### src/rtl/mem_arbiter_if.sv
// Shared-RAM arbiter bus: two requester ports plus the single-port RAM side.
// The arbiter takes the slave view; requesters and RAM take the master view.
interface mem_arbiter_if #(
    parameter int ADDR_W = 16,
    parameter int DATA_W = 16
);
    logic              req0, req1;
    logic              we0, we1;
    logic [ADDR_W-1:0] addr0, addr1;
    logic [DATA_W-1:0] wdata0, wdata1;
    logic              gnt0, gnt1;
    logic              rvalid0, rvalid1;
    logic [DATA_W-1:0] rdata0, rdata1;
    logic              ram_en;
    logic              ram_we;
    logic [ADDR_W-1:0] ram_addr;
    logic [DATA_W-1:0] ram_wdata;
    logic [DATA_W-1:0] ram_rdata;

    modport slave (
        input  req0, req1, we0, we1, addr0, addr1, wdata0, wdata1, ram_rdata,
        output gnt0, gnt1, rvalid0, rvalid1, rdata0, rdata1,
               ram_en, ram_we, ram_addr, ram_wdata
    );

    modport master (
        output req0, req1, we0, we1, addr0, addr1, wdata0, wdata1, ram_rdata,
        input  gnt0, gnt1, rvalid0, rvalid1, rdata0, rdata1,
               ram_en, ram_we, ram_addr, ram_wdata
    );
endinterface

### src/rtl/mem_arbiter.sv
// Two-port arbiter in front of a single-port synchronous RAM (CPU port 0, debug port 1).
// One command per cycle; 1-cycle read data is steered back to the issuing port.
module mem_arbiter #(
    parameter int ADDR_W       = 16,
    parameter int DATA_W       = 16,
    parameter int CPU_PRIORITY = 1,
    parameter int MAX_WAIT     = 8
) (
    input logic         clk,
    input logic         rst,
    mem_arbiter_if.slave bus
);
    localparam int CNT_W = (MAX_WAIT > 0) ? $clog2(MAX_WAIT + 1) : 1;

    logic             last;
    logic [CNT_W-1:0] wait_cnt;
    logic             rd_pend_v;
    logic             rd_pend_id;
    logic             boost;
    logic             tie_sel1;
    logic             g0, g1;
    logic             mux_we;

    always_comb begin
        boost    = (MAX_WAIT != 0) && (CPU_PRIORITY != 0) && (wait_cnt == CNT_W'(MAX_WAIT));
        tie_sel1 = (CPU_PRIORITY != 0) ? boost : ~last;
        g0 = 1'b0;
        g1 = 1'b0;
        // Reset blocks grants combinationally so nothing reaches the RAM while it is held.
        if (!rst) begin
            if (bus.req0 && bus.req1) begin
                g1 = tie_sel1;
                g0 = ~tie_sel1;
            end else begin
                g0 = bus.req0;
                g1 = bus.req1;
            end
        end
    end

    always_comb begin
        mux_we        = 1'b0;
        bus.ram_addr  = '0;
        bus.ram_wdata = '0;
        if (g0) begin
            mux_we        = bus.we0;
            bus.ram_addr  = bus.addr0;
            bus.ram_wdata = bus.wdata0;
        end else if (g1) begin
            mux_we        = bus.we1;
            bus.ram_addr  = bus.addr1;
            bus.ram_wdata = bus.wdata1;
        end
    end

    assign bus.gnt0   = g0;
    assign bus.gnt1   = g1;
    assign bus.ram_en = g0 | g1;
    assign bus.ram_we = mux_we;

    always_ff @(posedge clk) begin
        if (rst) begin
            last       <= 1'b1;
            wait_cnt   <= '0;
            rd_pend_v  <= 1'b0;
            rd_pend_id <= 1'b0;
        end else begin
            if (g0 | g1) last <= g1;
            rd_pend_v  <= (g0 | g1) & ~mux_we;
            rd_pend_id <= g1;
            if (CPU_PRIORITY == 0 || !bus.req1 || g1)
                wait_cnt <= '0;
            else if (wait_cnt != CNT_W'(MAX_WAIT))
                wait_cnt <= wait_cnt + CNT_W'(1);
        end
    end

    // Masking with rst drops a read whose data would land during a reset cycle.
    assign bus.rvalid0 = rd_pend_v & ~rd_pend_id & ~rst;
    assign bus.rvalid1 = rd_pend_v &  rd_pend_id & ~rst;
    assign bus.rdata0  = bus.rvalid0 ? bus.ram_rdata : '0;
    assign bus.rdata1  = bus.rvalid1 ? bus.ram_rdata : '0;
endmodule

### src/flat_wrapper.sv
// flat-port wrapper written by rule: the top's interface ports become plain ports
module mem_arbiter_flat 
#(
    parameter int ADDR_W       = 16,
    parameter int DATA_W       = 16,
    parameter int CPU_PRIORITY = 1,
    parameter int MAX_WAIT     = 8
)
  (clk, rst, bus_req0, bus_req1, bus_we0, bus_we1, bus_addr0, bus_addr1, bus_wdata0, bus_wdata1, bus_ram_rdata, bus_gnt0, bus_gnt1, bus_rvalid0, bus_rvalid1, bus_rdata0, bus_rdata1, bus_ram_en, bus_ram_we, bus_ram_addr, bus_ram_wdata);
  mem_arbiter_if #(.ADDR_W(ADDR_W), .DATA_W(DATA_W)) bus_i ();
  input logic clk;
  input logic rst;
  input wire logic [$bits(bus_i.req0)-1:0] bus_req0;
  input wire logic [$bits(bus_i.req1)-1:0] bus_req1;
  input wire logic [$bits(bus_i.we0)-1:0] bus_we0;
  input wire logic [$bits(bus_i.we1)-1:0] bus_we1;
  input wire logic [$bits(bus_i.addr0)-1:0] bus_addr0;
  input wire logic [$bits(bus_i.addr1)-1:0] bus_addr1;
  input wire logic [$bits(bus_i.wdata0)-1:0] bus_wdata0;
  input wire logic [$bits(bus_i.wdata1)-1:0] bus_wdata1;
  input wire logic [$bits(bus_i.ram_rdata)-1:0] bus_ram_rdata;
  output wire logic [$bits(bus_i.gnt0)-1:0] bus_gnt0;
  output wire logic [$bits(bus_i.gnt1)-1:0] bus_gnt1;
  output wire logic [$bits(bus_i.rvalid0)-1:0] bus_rvalid0;
  output wire logic [$bits(bus_i.rvalid1)-1:0] bus_rvalid1;
  output wire logic [$bits(bus_i.rdata0)-1:0] bus_rdata0;
  output wire logic [$bits(bus_i.rdata1)-1:0] bus_rdata1;
  output wire logic [$bits(bus_i.ram_en)-1:0] bus_ram_en;
  output wire logic [$bits(bus_i.ram_we)-1:0] bus_ram_we;
  output wire logic [$bits(bus_i.ram_addr)-1:0] bus_ram_addr;
  output wire logic [$bits(bus_i.ram_wdata)-1:0] bus_ram_wdata;
  assign bus_i.req0 = bus_req0;
  assign bus_i.req1 = bus_req1;
  assign bus_i.we0 = bus_we0;
  assign bus_i.we1 = bus_we1;
  assign bus_i.addr0 = bus_addr0;
  assign bus_i.addr1 = bus_addr1;
  assign bus_i.wdata0 = bus_wdata0;
  assign bus_i.wdata1 = bus_wdata1;
  assign bus_i.ram_rdata = bus_ram_rdata;
  assign bus_gnt0 = bus_i.gnt0;
  assign bus_gnt1 = bus_i.gnt1;
  assign bus_rvalid0 = bus_i.rvalid0;
  assign bus_rvalid1 = bus_i.rvalid1;
  assign bus_rdata0 = bus_i.rdata0;
  assign bus_rdata1 = bus_i.rdata1;
  assign bus_ram_en = bus_i.ram_en;
  assign bus_ram_we = bus_i.ram_we;
  assign bus_ram_addr = bus_i.ram_addr;
  assign bus_ram_wdata = bus_i.ram_wdata;
  mem_arbiter #(.ADDR_W(ADDR_W), .DATA_W(DATA_W), .CPU_PRIORITY(CPU_PRIORITY), .MAX_WAIT(MAX_WAIT)) u_core (.clk(clk), .rst(rst), .bus(bus_i));
endmodule
### config.mk
export PLATFORM = asap7
export DESIGN_NAME = mem_arbiter_flat
export DESIGN_NICKNAME = d
export VERILOG_FILES = /design/src/rtl/mem_arbiter_if.sv /design/src/rtl/mem_arbiter.sv /design/src/flat_wrapper.sv
export SDC_FILE = /design/constraint.sdc
export NUM_CORES = 1
export LEC_CHECK = 0
export ABC_AREA = 1
export BUFFER_PORTS_ARGS = -buffer_cell BUFx2_ASAP7_75t_R
export CAP_MARGIN = 20
export CORE_MARGIN = 0.5
export CORE_UTILIZATION = 32
export CORNER = WC
export CTS_CLUSTER_DIAMETER = 40
export DETAILED_ROUTE_END_ITERATION = 10
export MAX_ROUTING_LAYER = M5
export PLACE_DENSITY = 0.79
export SLEW_MARGIN = 20
export SYNTH_ARGS = -nofsm -noshare
export SYNTH_HDL_FRONTEND = slang
export SYNTH_SLANG_ARGS = --single-unit
### constraint.sdc
# times in ps, capacitances in fF
create_clock -name clk -period 268 [get_ports clk]
set_input_delay 13.4 -clock clk [delete_from_list [all_inputs] [get_ports clk]]
set_output_delay 13.4 -clock clk [all_outputs]
set_load 0.5 [all_outputs]
==> results of run 1 <==
## stage by stage
stage	cells	setup TNS, ps	util, %
global route	404	-5621	71.8
floorplan	182	-1266	-
detailed placement	394	-1381	59.2
global placement	394	-1288	59.2
CTS	402	-4640	71.1
finish	404	-4660	71.8
## worst max-delay path, stage by stage, from the launching register on
cell	delay (ps)
DFFHQNx1	86
INVx2	23
NOR2x2	19
AOI21x1	27
INVx2	19
NAND2x2	26
BUFx6f	46
OAI22x1	23
BUFx3	31
## power groups by stage
stage	clock network (mW)	registers [mW]	logic, mW
floorplan	0	0.0225	0.0278
detailed placement	0	0.0225	0.0579
global route	0.0174	0.0219	0.0753
CTS	0.0163	0.0219	0.0708
finish	0.0160	0.0219	0.0723
global placement	0	0.0225	0.0573
## flip-flops by register name (all words and copies together), names as in the netlist
name               cells
u_core.wait_cnt        4
u_core.rd_pend_v       1
u_core.rd_pend_id      1
## kinds of logic (layout without fill, tap and decap cells)
group           Yosys count  count (layout)  share of synthesized area (%)
xor+xnor                  1               1                          0.969
simple gates             51              51                           28.9
buf+inv                  88             258                           28.9
compound gates           36              36                           30.7
flops                     6               6                           10.6
## worst max-delay path by stage
stage / from / endpoint / slack (ps) / depth (start not counted)
floorplan: u_core.wait_cnt[2] / bus_ram_addr[10] / -42 / 7
global placement: u_core.wait_cnt[2] / u_core.rd_pend_v / -38 / 7
detailed placement: u_core.wait_cnt[2] / bus_ram_addr[14] / -41 / 8
CTS: u_core.wait_cnt[2] / bus_ram_addr[14] / -100 / 8
global route: u_core.wait_cnt[2] / bus_ram_addr[11] / -117 / 8
finish: u_core.wait_cnt[2] / bus_ram_addr[11] / -101 / 8
## layer usage
metal / up-vias / part of all wire [%] / global-route usage [%]
M1: 874 / - / -
M2: 995 / 37 / 23.0
M3: 189 / 45 / 21.8
M4: 52 / 11 / 2.96
M5: 0 / 6.9 / 3.81
M6: 0 / 0 / -
M7: - / 0 / -
## layout by cell type (no fill, tap or decap), types with 3 or more instances in the layout
master | synthesis | routed
DFFHQNx1 | 6 | 6
OAI22x1 | 32 | 32
INVx2 | 2 | 3
BUFx2 | 1 | 102
AND2x4 | 1 | 33
NAND2x1 | 3 | 3
BUFx6f | 0 | 46
AND3x1 | 4 | 3
BUFx3 | 5 | 29
INVx1 | 77 | 75
## layout make-up
| type | count | area share, % |
|---|---|---|
| Clock buffer | 3 | 0.609 |
| Inverter | 79 | 9.82 |
| Multi-Input combinational cell | 88 | 33.4 |
| Sequential cell | 6 | 4.87 |
| Tap cell | 52 | 4.22 |
| Timing Repair Buffer | 176 | 47.1 |
## repair_timing
item | CTS | global route
setup buffers | 1 | 2
pin swaps | 22 | 4
setup endpoints to repair | 74 | 74
hold buffers | 0 | 0
resized for setup | 145 | 5
gates cloned | 4 | 0
==> impl_results.md, run 1 <==
* WHS Path Cells at 4
* Die Wd at 8.19 microns
* Initial DRC Count at 9
* Total core area at 50.0 sq um
* CP Class: flip-flop to primary output
* Worst Hold Class: input port to flip-flop
* Pwr Density at 3070 nW/um^2
* Primary FF master, synth: DFFHQNx1
* Clock share of power at 14.5%
* Final Skew at 2.75 ps
* Total gr overflow at 0
* Yosys warns at 1
* Clock period minus worst slack at 369 ps
* H-tree depth at 1
* Part of the cycle the worst path needs at 138%
* Drt total wl at 576 microns
* Async S/R FF share, synth at 0%
* Antenna-violating nets left at 0
* HPWL Detailed at 447 microns
* Critical Path Sink Type: primary output
* Hold wc startpoint: bus_we0
* RR Startpoint: u_core.wait_cnt[2]
* Pre-CTS WS at -41.1 ps
* Io pins at 156
* Sequential share of the synthesized area at 10.6%
* R2r setup slk at -60 ps
* LEAKAGE at 727 nW
* Clock transition at the registers of the reported paths at 18 ps
* Synth area leader: OAI22x1
* Max Slew Vio Count at 0
* Syn_nets at 268
* DR DRC count at 0
* Die height at 8.19 microns
* Routed length on M3 at 257 microns
* Die area at 67.1 sq um
* Hold endpoint: u_core.rd_pend_v
* Final setup violation count at 74
* CTS Sinks at 6
* Register area at 1.75 sq um
* Final instance area at 35.9 sq um
* Via Count at 2,110
* Most frequent cells after synthesis: INVx1 (77), AND2x2 (34), OAI22x1 (32)
* Vias in the first global route at 2,189
* Gate power share at 65.6%
* Register bit count reported by yosys at 6
* Reg2Reg Depth at 8
* Syn Inst Count at 182
* Mapped cell area at 16.5 sq um
* Worst Tran Pin Value at 65.8 ps
* Internal power at 0.0732 mW
* Startpoint Class: flip-flop
* Arrival time worst endpoint at 356 ps
* Max-cap violations at 0
* Total Power at 0.110 mW
* Fillers at 245
* Failing checks: setup timing
* Avg Vias per Cell at 5.22
* Share of layout cells above drive strength 1 at 63.4%
* Final hold slack at 6.14 ps
* Hold Violations, Final at 0
* Headroom to the max-slew limit at 79.4%
* Final WS setup at -101 ps
* Area growth syn-to-layout at 117%
* CP max FO at 15
* Fmax at 2.71 GHz
* Port buffer count at 155
* P_sw at 0.0363 mW
* Clock root buffer: BUFx2
* Max VDD drop at 1.05 mV
* RSZ-0062 raised after global routing: yes
* Post-synth cell types at 21
* Multi-input logic area at 12.0 sq um
* Initial core utilization at 33.1%
* Critical path data required time at 255 ps
* Cts bufs inserted at 3
* Top area cells in the synthesized netlist: OAI22x1 (28%), INVx1 (20%), AND2x2 (18%), DFFHQNx1 (11%), BUFx12f (4.8%)
* Total track usage at 13.8%
* DR WL M4 at 66 microns
* FP Rows at 26
* Pre-Repair DR Iteration Count at 2
* Worst r2r dst: u_core.rd_pend_v
* Yosys top cell area share at 28.2%
* Register share of total power at 19.9%
* Largest net degree at the start of global routing at 17
* Count leader, synth: INVx1
* Clock latency on the worst-skew pair at 52 ps
* Avg WL per Cell at 1.43 microns
* Clk buf depth at 2
* Global-route wire length before repair at 926 microns
* Placed Area at 29.6 sq um
* Status: finished with violations
* Antenna cells at 0
* Fin nets at 440
* Switching Share at 32.9%
* Syn avg cell area at 0.0909 sq um
* M2 wire length at 211 microns
* TritonCTS clock tree: done
* Final GP Congestion at 0.641
No activity file was read; power rests on OpenSTA's default activity.
==> inputs of run 2 (changes only) <==
Settings changed: CORE_UTILIZATION 32 to 36, PLACE_DENSITY 0.79 to 0.83, REMOVE_ABC_BUFFERS set to 1.
Clock period 268 ps to 390 ps, I/O delays scaled along.
==> run 2 against run 1 <==
Setup slack improved by 100 ps. Utilization decreased by 1.6 points. Largest cell class unchanged. Final cell count decreased by 1.5%. The flow now finishes without violations. Highest routed layer unchanged. Critical path type unchanged. Sequential power decreased by 31%.
==> impl_results.md, run 2 (same netlist as run 1, synthesis figures left out) <==
* Total core area at 43.4 sq um (was 50.0 sq um)
* Clock period minus worst slack at 390 ps
* Buffers & Inverters on Critical Path at 4 (unchanged)
* Clock share of power at 16.1% (was 14.5%)
* Register share of total power at 21.9% (was 19.9%)
* Final Skew at 2.18 ps (was 2.75 ps)
* Non-filler cells, final at 398 (was 404)
* Gate power share at 61.9% (was 65.6%)
* Total track usage at 13.9% (was 13.8%)
* Clock transition at the registers of the reported paths at 19 ps (was 18 ps)
* Final GP Congestion at 0.655 (was 0.641)
* Post-route core utilization at 70.2% (was 71.8%)
* P_sw at 0.0232 mW (was 0.0363 mW)
* Global-route wire length before repair at 822 microns (was 926 microns)
* Startpoint Class: flip-flop (unchanged)
* Total gr overflow at 0 (unchanged)
* Fin nets at 438 (was 440)
* Critical Path Sink Type: primary output (unchanged)
* CP peak stage delay at 86 ps (about the same)
* Max FFs per register at 4 (unchanged)
* CTS Sinks at 6 (unchanged)
* TritonCTS clock tree: done (unchanged)
* Crit-path slowest cell: DFFHQNx1 (unchanged)
* Antenna-violating nets left at 0 (unchanged)
* Final instance area at 30.5 sq um (was 35.9 sq um)
* H-tree depth at 1 (unchanged)
* Worst Hold Class: input port to flip-flop (unchanged)
* CP max FO at 7 (was 15)
* Clock latency on the worst-skew pair at 53 ps (was 52 ps)
* Routed length on M3 at 246 microns (was 257 microns)
* Part of the cycle the worst path needs at 100%
* Die Wd at 7.78 microns (was 8.19 microns)
* Max-cap violations at 0 (unchanged)
* Most frequent cells in the layout: BUFx2 (146), INVx1 (77), AND2x2 (34) (was BUFx2 (102), INVx1 (75), BUFx6f (46))
* Cts bufs inserted at 3 (unchanged)
* Die height at 7.78 microns (was 8.19 microns)
* Critical path data required time at 371 ps (was 255 ps)
* LEAKAGE at 473 nW (was 727 nW)
* Initial DRC Count at 23 (was 9)
* CP cell instances: INVx2 -> NOR2x2 -> AOI21x1 -> INVx2 -> NAND2x2 -> BUFx6f -> OAI22x1 -> BUFx3 (unchanged)
* Die area at 60.5 sq um (was 67.1 sq um)
* Io pins at 156 (unchanged)
* Fillers at 212 (was 245)
* RSZ-0062 raised after global routing: yes (unchanged)
* Avg WL per Cell at 1.42 microns (was 1.43 microns)
* Biggest register: u_core.wait_cnt (unchanged)
* Internal power at 0.0451 mW (was 0.0732 mW)
* Drt total wl at 566 microns (was 576 microns)
* Max Slew Vio Count at 0 (unchanged)
* Pwr Density at 2260 nW/um^2 (was 3070 nW/um^2)
* HPWL Detailed at 455 microns (was 447 microns)
* Biggest regs: u_core.wait_cnt x4, u_core.rd_pend_id x1, u_core.rd_pend_v x1 (unchanged)
* Max VDD drop at 0.531 mV (was 1.05 mV)
* Register area at 1.75 sq um (unchanged)
* Multi-input logic area at 10.1 sq um (was 12.0 sq um)
* Fmax at 2.57 GHz
* Status: complete, no violations (was finished with violations)
* Via Count at 2,030 (was 2,110)
* Final hold slack at 13.5 ps (was 6.14 ps)
* DR DRC count at 0 (unchanged)
* Switching Share at 33.8% (was 32.9%)
* Initial core utilization at 38.1% (was 33.1%)
* Placed Area at 28.4 sq um (was 29.6 sq um)
* Arrival time worst endpoint at 370 ps (was 356 ps)
* Vias in the first global route at 2,090 (was 2,189)
* M2 wire length at 169 microns (was 211 microns)
* Placed cell count at 381 (was 394)
* Area growth syn-to-layout at 84.1% (was 117%)
* Avg Vias per Cell at 5.10 (was 5.22)
* Top delay family on crit path: buffers and inverters (unchanged)
* Port buffer count at 155 (unchanged)
* Final setup violation count at 0 (was 74)
* Headroom to the max-slew limit at 51.8% (was 79.4%)
* Antenna cells at 0 (unchanged)
* DR WL M4 at 115 microns (was 66 microns)
* Clock root buffer: BUFx2 (unchanged)
* FP Rows at 24 (was 26)
* Largest net degree at the start of global routing at 24 (was 17)
* Hold_buf cts at 0 (unchanged)
* Crit path top cell by count: INVx2 (unchanged)
* Clk buf depth at 2 (unchanged)
* Share of layout cells above drive strength 1 at 62.0% (was 63.4%)
* Worst Tran Pin Value at 154 ps (was 65.8 ps)
* CP Class: flip-flop to primary output (unchanged)
* Commonest non-fill, non-tap cell in the layout: BUFx2 (unchanged)
* Hold Violations, Final at 0 (unchanged)
* Pre-Repair DR Iteration Count at 4 (was 2)
-- run 2: cell type report --
type / count / area share (%)
sequential: 6 / 5.74
clock buffer: 3 / 0.718
tap: 48 / 4.59
inverter: 79 / 11.4
multi-input combinational: 89 / 33.2
timing repair buffer: 173 / 44.4
-- run 2: final timing paths --
check / depth (start not counted) / slack (ps) / end / start
worst min register to register: 2 / 130 / u_core.wait_cnt[0] / u_core.wait_cnt[0]
worst min-delay path: 4 / 14 / u_core.rd_pend_v / bus_we0
worst max-delay path: 8 / 0.2 / bus_ram_wdata[12] / u_core.wait_cnt[2]
worst max register to register: 6 / 76 / u_core.rd_pend_v / u_core.wait_cnt[1]
-- run 2: routing by layer --
| layer | GRT usage (%) | vias to the layer above | share of wire [%] |
|---|---|---|---|
| M3 | 21.3 | 213 | 43 |
| M1 | - | 871 | - |
| M6 | - | 0 | 0 |
| M5 | 4.53 | 0 | 6.0 |
| M2 | 18.8 | 901 | 30 |
| M7 | - | - | 0 |
| M4 | 7.78 | 45 | 20 |
-- run 2: through the flow --
stage,setup TNS [ps],power (mW),setup WS [ps]
6_report,0,0.0688,0.150
2_1_floorplan,-3048,0.0335,-142
5_1_grt,-351,0.0717,-14.7
3_5_place_dp,0,0.0540,12.3
4_1_cts,0,0.0661,2.01
3_3_place_gp,0,0.0536,23.3
-- run 2: repair_timing --
action | 4_1_cts | 5_1_grt
endpoints found under the setup margin | 31 | 32
setup buffers | 6 | 5
cloned | 3 | 0
gates resized for setup | 9 | 25
pin swaps | 2 | 16
-- run 2: power groups by stage --
stage               clock network [mW]  logic [mW]  registers (mW)
floorplan                            0      0.0180          0.0155
global placement                     0      0.0381          0.0155
detailed placement                   0      0.0385          0.0155
CTS                             0.0110      0.0400          0.0151
global route                    0.0121      0.0445          0.0151
finish                          0.0111      0.0426          0.0151
-- run 2: worst min-delay path, cell delays in order --
cell and delay, ps:
BUFx2 23, INVx1 12, NOR2x1 16, NOR3x1 15
==> inputs of run 3 (changes only) <==
Settings changed: ABC_AREA 1 to not set, CORE_UTILIZATION 36 to 30, PLACE_DENSITY 0.83 to 0.78, REMOVE_ABC_BUFFERS 1 to not set.
Clock period 390 ps to 340 ps, I/O delays scaled along.
==> run 3 against run 2 <==
The run now ends with setup timing unresolved. Utilization is 14 points lower. First-iteration DRC count is 17% higher. Sequential share of layout area is 1.0 points higher. Combinational power is 5.4% lower. Critical endpoint is now bus_ram_addr[7]. Clock skew is 0.59 ps higher. Critical path depth is 3 lower. Via count is 2.8% lower.
==> impl_results.md, run 3 <==
* Total Power at 0.0701 mW (was 0.0688 mW)
* Register bit count reported by yosys at 6 (unchanged)
* Arrival time worst endpoint at 376 ps (was 370 ps)
* Critical path depth at 5 (was 8)
* Max-cap violations at 0 (unchanged)
* Clock transition at the registers of the reported paths at 20 ps (was 19 ps)
* Status: finished with violations (was complete, no violations)
* Total track usage at 11.9% (was 13.9%)
* Max VDD drop at 0.736 mV (was 0.531 mV)
* Antenna-violating nets left at 0 (unchanged)
* Failing checks: setup timing
* Routed length on M3 at 195 microns (was 246 microns)
* Simple-gate area share of the yosys netlist at 29.9% (was 28.9%)
* Clock latency on the worst-skew pair at 52 ps (was 53 ps)
* Mapped cell area at 14.5 sq um (was 16.5 sq um)
* CP cell instances: NAND2x1 -> OR4x1 -> AND3x4 -> AO32x1 -> BUFx3 (was INVx2 -> NOR2x2 -> AOI21x1 -> INVx2 -> NAND2x2 -> BUFx6f -> OAI22x1 -> BUFx3)
* Post-route core utilization at 55.8% (was 70.2%)
* Top area cells in the synthesized netlist: AO32x1 (27%), AND2x2 (22%), BUFx2 (22%), DFFHQNx1 (12%), AND3x1 (3.6%) (was OAI22x1 (28%), INVx1 (20%), AND2x2 (18%), DFFHQNx1 (11%), BUFx12f (4.8%))
* Critical Path Sink Type: primary output (unchanged)
* DR DRC count at 0 (unchanged)
* LEAKAGE at 413 nW (was 473 nW)
* Initial DRC Count at 27 (was 23)
* Most frequent cells after synthesis: BUFx2 (44), AND2x2 (37), AO32x1 (33) (was INVx1 (77), AND2x2 (34), OAI22x1 (32))
* Count leader, synth: BUFx2 (was INVx1)
* Fin nets at 357 (was 438)
* Drt total wl at 494 microns (was 566 microns)
* Max FFs per register at 4 (unchanged)
* GRT M3 Usage at 17.0% (was 21.3%)
* Worst Tran Pin Value at 82.6 ps (was 154 ps)
* Avg WL per Cell at 1.55 microns (was 1.42 microns)
* Final Skew at 2.78 ps (was 2.18 ps)
* Syn avg cell area at 0.0991 sq um (was 0.0909 sq um)
* Buffers & Inverters on Critical Path at 1 (was 4)
* Initial core utilization at 31.2% (was 38.1%)
* Worst Hold Class: input port to flip-flop (unchanged)
* Fillers at 279 (was 212)
* RR Startpoint: u_core.wait_cnt[0] (was u_core.wait_cnt[1])
* Die height at 7.94 microns (was 7.78 microns)
* Placed cell count at 314 (was 381)
* Headroom to the max-slew limit at 74.2% (was 51.8%)
* H-tree depth at 1 (unchanged)
* Avg Vias per Cell at 6.19 (was 5.10)
* Syn Inst Count at 146 (was 182)
* Largest family of logic cells by synthesized area: compound AO/OA/AOI/OAI gates (unchanged)
* M2 wire length at 155 microns (was 169 microns)
* Port buffer count at 155 (unchanged)
* Pwr Density at 2710 nW/um^2 (was 2260 nW/um^2)
* CP peak stage delay at 83 ps (was 86 ps)
* CP Class: flip-flop to primary output (unchanged)
* Clock period minus worst slack at 393 ps
* Busiest grt layer: M2 (was M3)
* Hold Violations, Final at 0 (unchanged)
* Die Wd at 7.94 microns (was 7.78 microns)
* Max Slew Vio Count at 0 (unchanged)
* Biggest register: u_core.wait_cnt (unchanged)
* Post-synth cell types at 18 (was 21)
* Adder-cell share of the synthesized area at 0% (unchanged)
* Total core area at 46.3 sq um (was 43.4 sq um)
* GRT M4 Usage at 3.41% (was 7.78%)
* Yosys top cell area share at 26.6% (was 28.2%)
* HPWL Detailed at 399 microns (was 455 microns)
* Worst setup path startpoint: u_core.wait_cnt[0] (was u_core.wait_cnt[2])
* Biggest regs: u_core.wait_cnt x4, u_core.rd_pend_id x1, u_core.rd_pend_v x1 (unchanged)
* Die area at 63.1 sq um (was 60.5 sq um)
* CTS Sinks at 6 (unchanged)
* Clk buf depth at 2 (unchanged)
* Global-route wire length before repair at 741 microns (was 822 microns)
* Sequential share of the synthesized area at 12.1% (was 10.6%)
* FP Rows at 25 (was 24)
* Cts bufs inserted at 3 (unchanged)
* Antenna cells at 0 (unchanged)
* Pre-Repair DR Iteration Count at 4 (unchanged)
* CP max FO at 17 (was 7)
* Final GP Congestion at 0.570 (was 0.655)
* Synth area leader: AO32x1 (was OAI22x1)
* Clock root buffer: BUFx2 (unchanged)
* Largest net degree at the start of global routing at 39 (was 24)
* DR WL M4 at 71 microns (was 115 microns)
* Primary FF master, synth: DFFHQNx1 (unchanged)
* Crit-path slowest cell: DFFHQNx1 (unchanged)
* TritonCTS clock tree: done (unchanged)
* Setup Buffers After CTS at 0 (was 6)
* Top delay family on crit path: simple AND/OR/NAND/NOR gates (was buffers and inverters)
* Io pins at 156 (unchanged)
* Fmax at 2.54 GHz
* Critical path data required time at 323 ps (was 371 ps)
* Async S/R FF share, synth at 0% (unchanged)
* Final setup violation count at 35 (was 0)
* Share of layout cells above drive strength 1 at 77.7% (was 62.0%)
* Commonest non-fill, non-tap cell in the layout: BUFx2 (unchanged)
* Final WS setup at -53.3 ps (was 0.150 ps)
* RSZ-0062 raised after global routing: yes (unchanged)
* R2r setup slk at 35 ps (was 76 ps)
* Worst r2r dst: u_core.rd_pend_v (unchanged)
* Via Count at 1,974 (was 2,030)
* M2 Use GR at 18.5% (was 18.8%)
* Vias in the first global route at 1,958 (was 2,090)
* Startpoint Class: flip-flop (unchanged)
* Most frequent cells in the layout: BUFx2 (130), AND2x2 (37), BUFx3 (34) (was BUFx2 (146), INVx1 (77), AND2x2 (34))
* CP endpoint: bus_ram_addr[7] (was bus_ram_wdata[12])
* Total gr overflow at 0 (unchanged)
* Part of the cycle the worst path needs at 116%
* Non-filler cells, final at 319 (was 398)
* Final setup TNS at -1678 ps (was 0 ps)
* Post-synthesis xor/xnor area fraction at 2.22% (was 0.969%)
* Yosys warns at 1 (unchanged)
* Reg2Reg Depth at 5 (was 6)
* Complex-gate fraction of the synthesized area at 30.8% (was 30.7%)
* Syn_nets at 232
* Area growth syn-to-layout at 78.5% (was 84.1%)
==> run 3: cell count changes in the layout (fill, tap and decap cells not counted), sizes merged, moves of 2 or more <==
cell	change
AO32	+33
INV	-72
NOR2	-3
AND3	+4
NOR3	-2
NAND2	-4
BUF	-9
AND2	+2
OAI22	-32
==> run 3: stage by stage <==
stage          hold slack (ps)  area (sq um)  setup slack (ps)
6_report                  4.77          25.8             -53.3
5_1_grt                   4.27          25.8             -65.8
4_1_cts                   4.05          25.3             -53.3
3_5_place_dp              39.2          24.8             -21.1
3_3_place_gp              38.7          24.8             -14.3
2_1_floorplan             10.7          14.5             -9.19
==> run 3: kinds of logic (layout without fill, tap and decap cells) <==
logic type / Yosys count / in the layout
buf+inv: 52 / 174
simple gates: 49 / 50
compound gates: 37 / 37
flops: 6 / 6
xor+xnor: 2 / 2
==> run 3: worst min-delay path by stage <==
stage | endpoint | cells after the start | from
floorplan | u_core.rd_pend_v | 1 | rst
global placement | u_core.rd_pend_v | 2 | rst
detailed placement | u_core.rd_pend_v | 2 | rst
CTS | u_core.rd_pend_v | 3 | rst
global route | u_core.rd_pend_v | 3 | rst
finish | u_core.rd_pend_v | 3 | rst
==> run 3: repair_timing <==
action,4_1_cts,5_1_grt
endpoints found under the hold margin,1,0
endpoints found under the setup margin,35,35
hold buffers,1,0
gates cloned,1,0
gates resized for setup,3,31
==> run 3: final cells by class <==
class | instances | area [sq um] | area share [%]
clock buffer | 3 | 0.219 | 0.847
tap | 50 | 1.46 | 5.65
multi-input combinational | 89 | 9.42 | 36.5
timing repair buffer | 164 | 12.7 | 49.1
inverter | 7 | 0.306 | 1.19
sequential | 6 | 1.75 | 6.78
==> run 3: worst reg2reg max path, stage by stage (launching register included) <==
cell	delay, ps
DFFHQNx1	84
BUFx2	48
AND2x2	36
AO31x2	37
AO32x1	55
AOI211x1	23
==> run 3: layer usage <==
metal  part of all wire (%)  vias to the layer above
M7                        0                        -
M6                        0                        0
M5                       15                        0
M4                       14                       97
M3                       39                      225
M2                       31                      900
M1                        -                      752
==> run 3: report_power, final <==
group / internal (mW) / total [mW] / leakage (nW) / switching [mW]
logic: 0.0261 / 0.0403 / 394 / 0.0137
registers: 0.0170 / 0.0172 / 15.9 / 0.000196
clock network: 0.00696 / 0.0126 / 2.83 / 0.00563
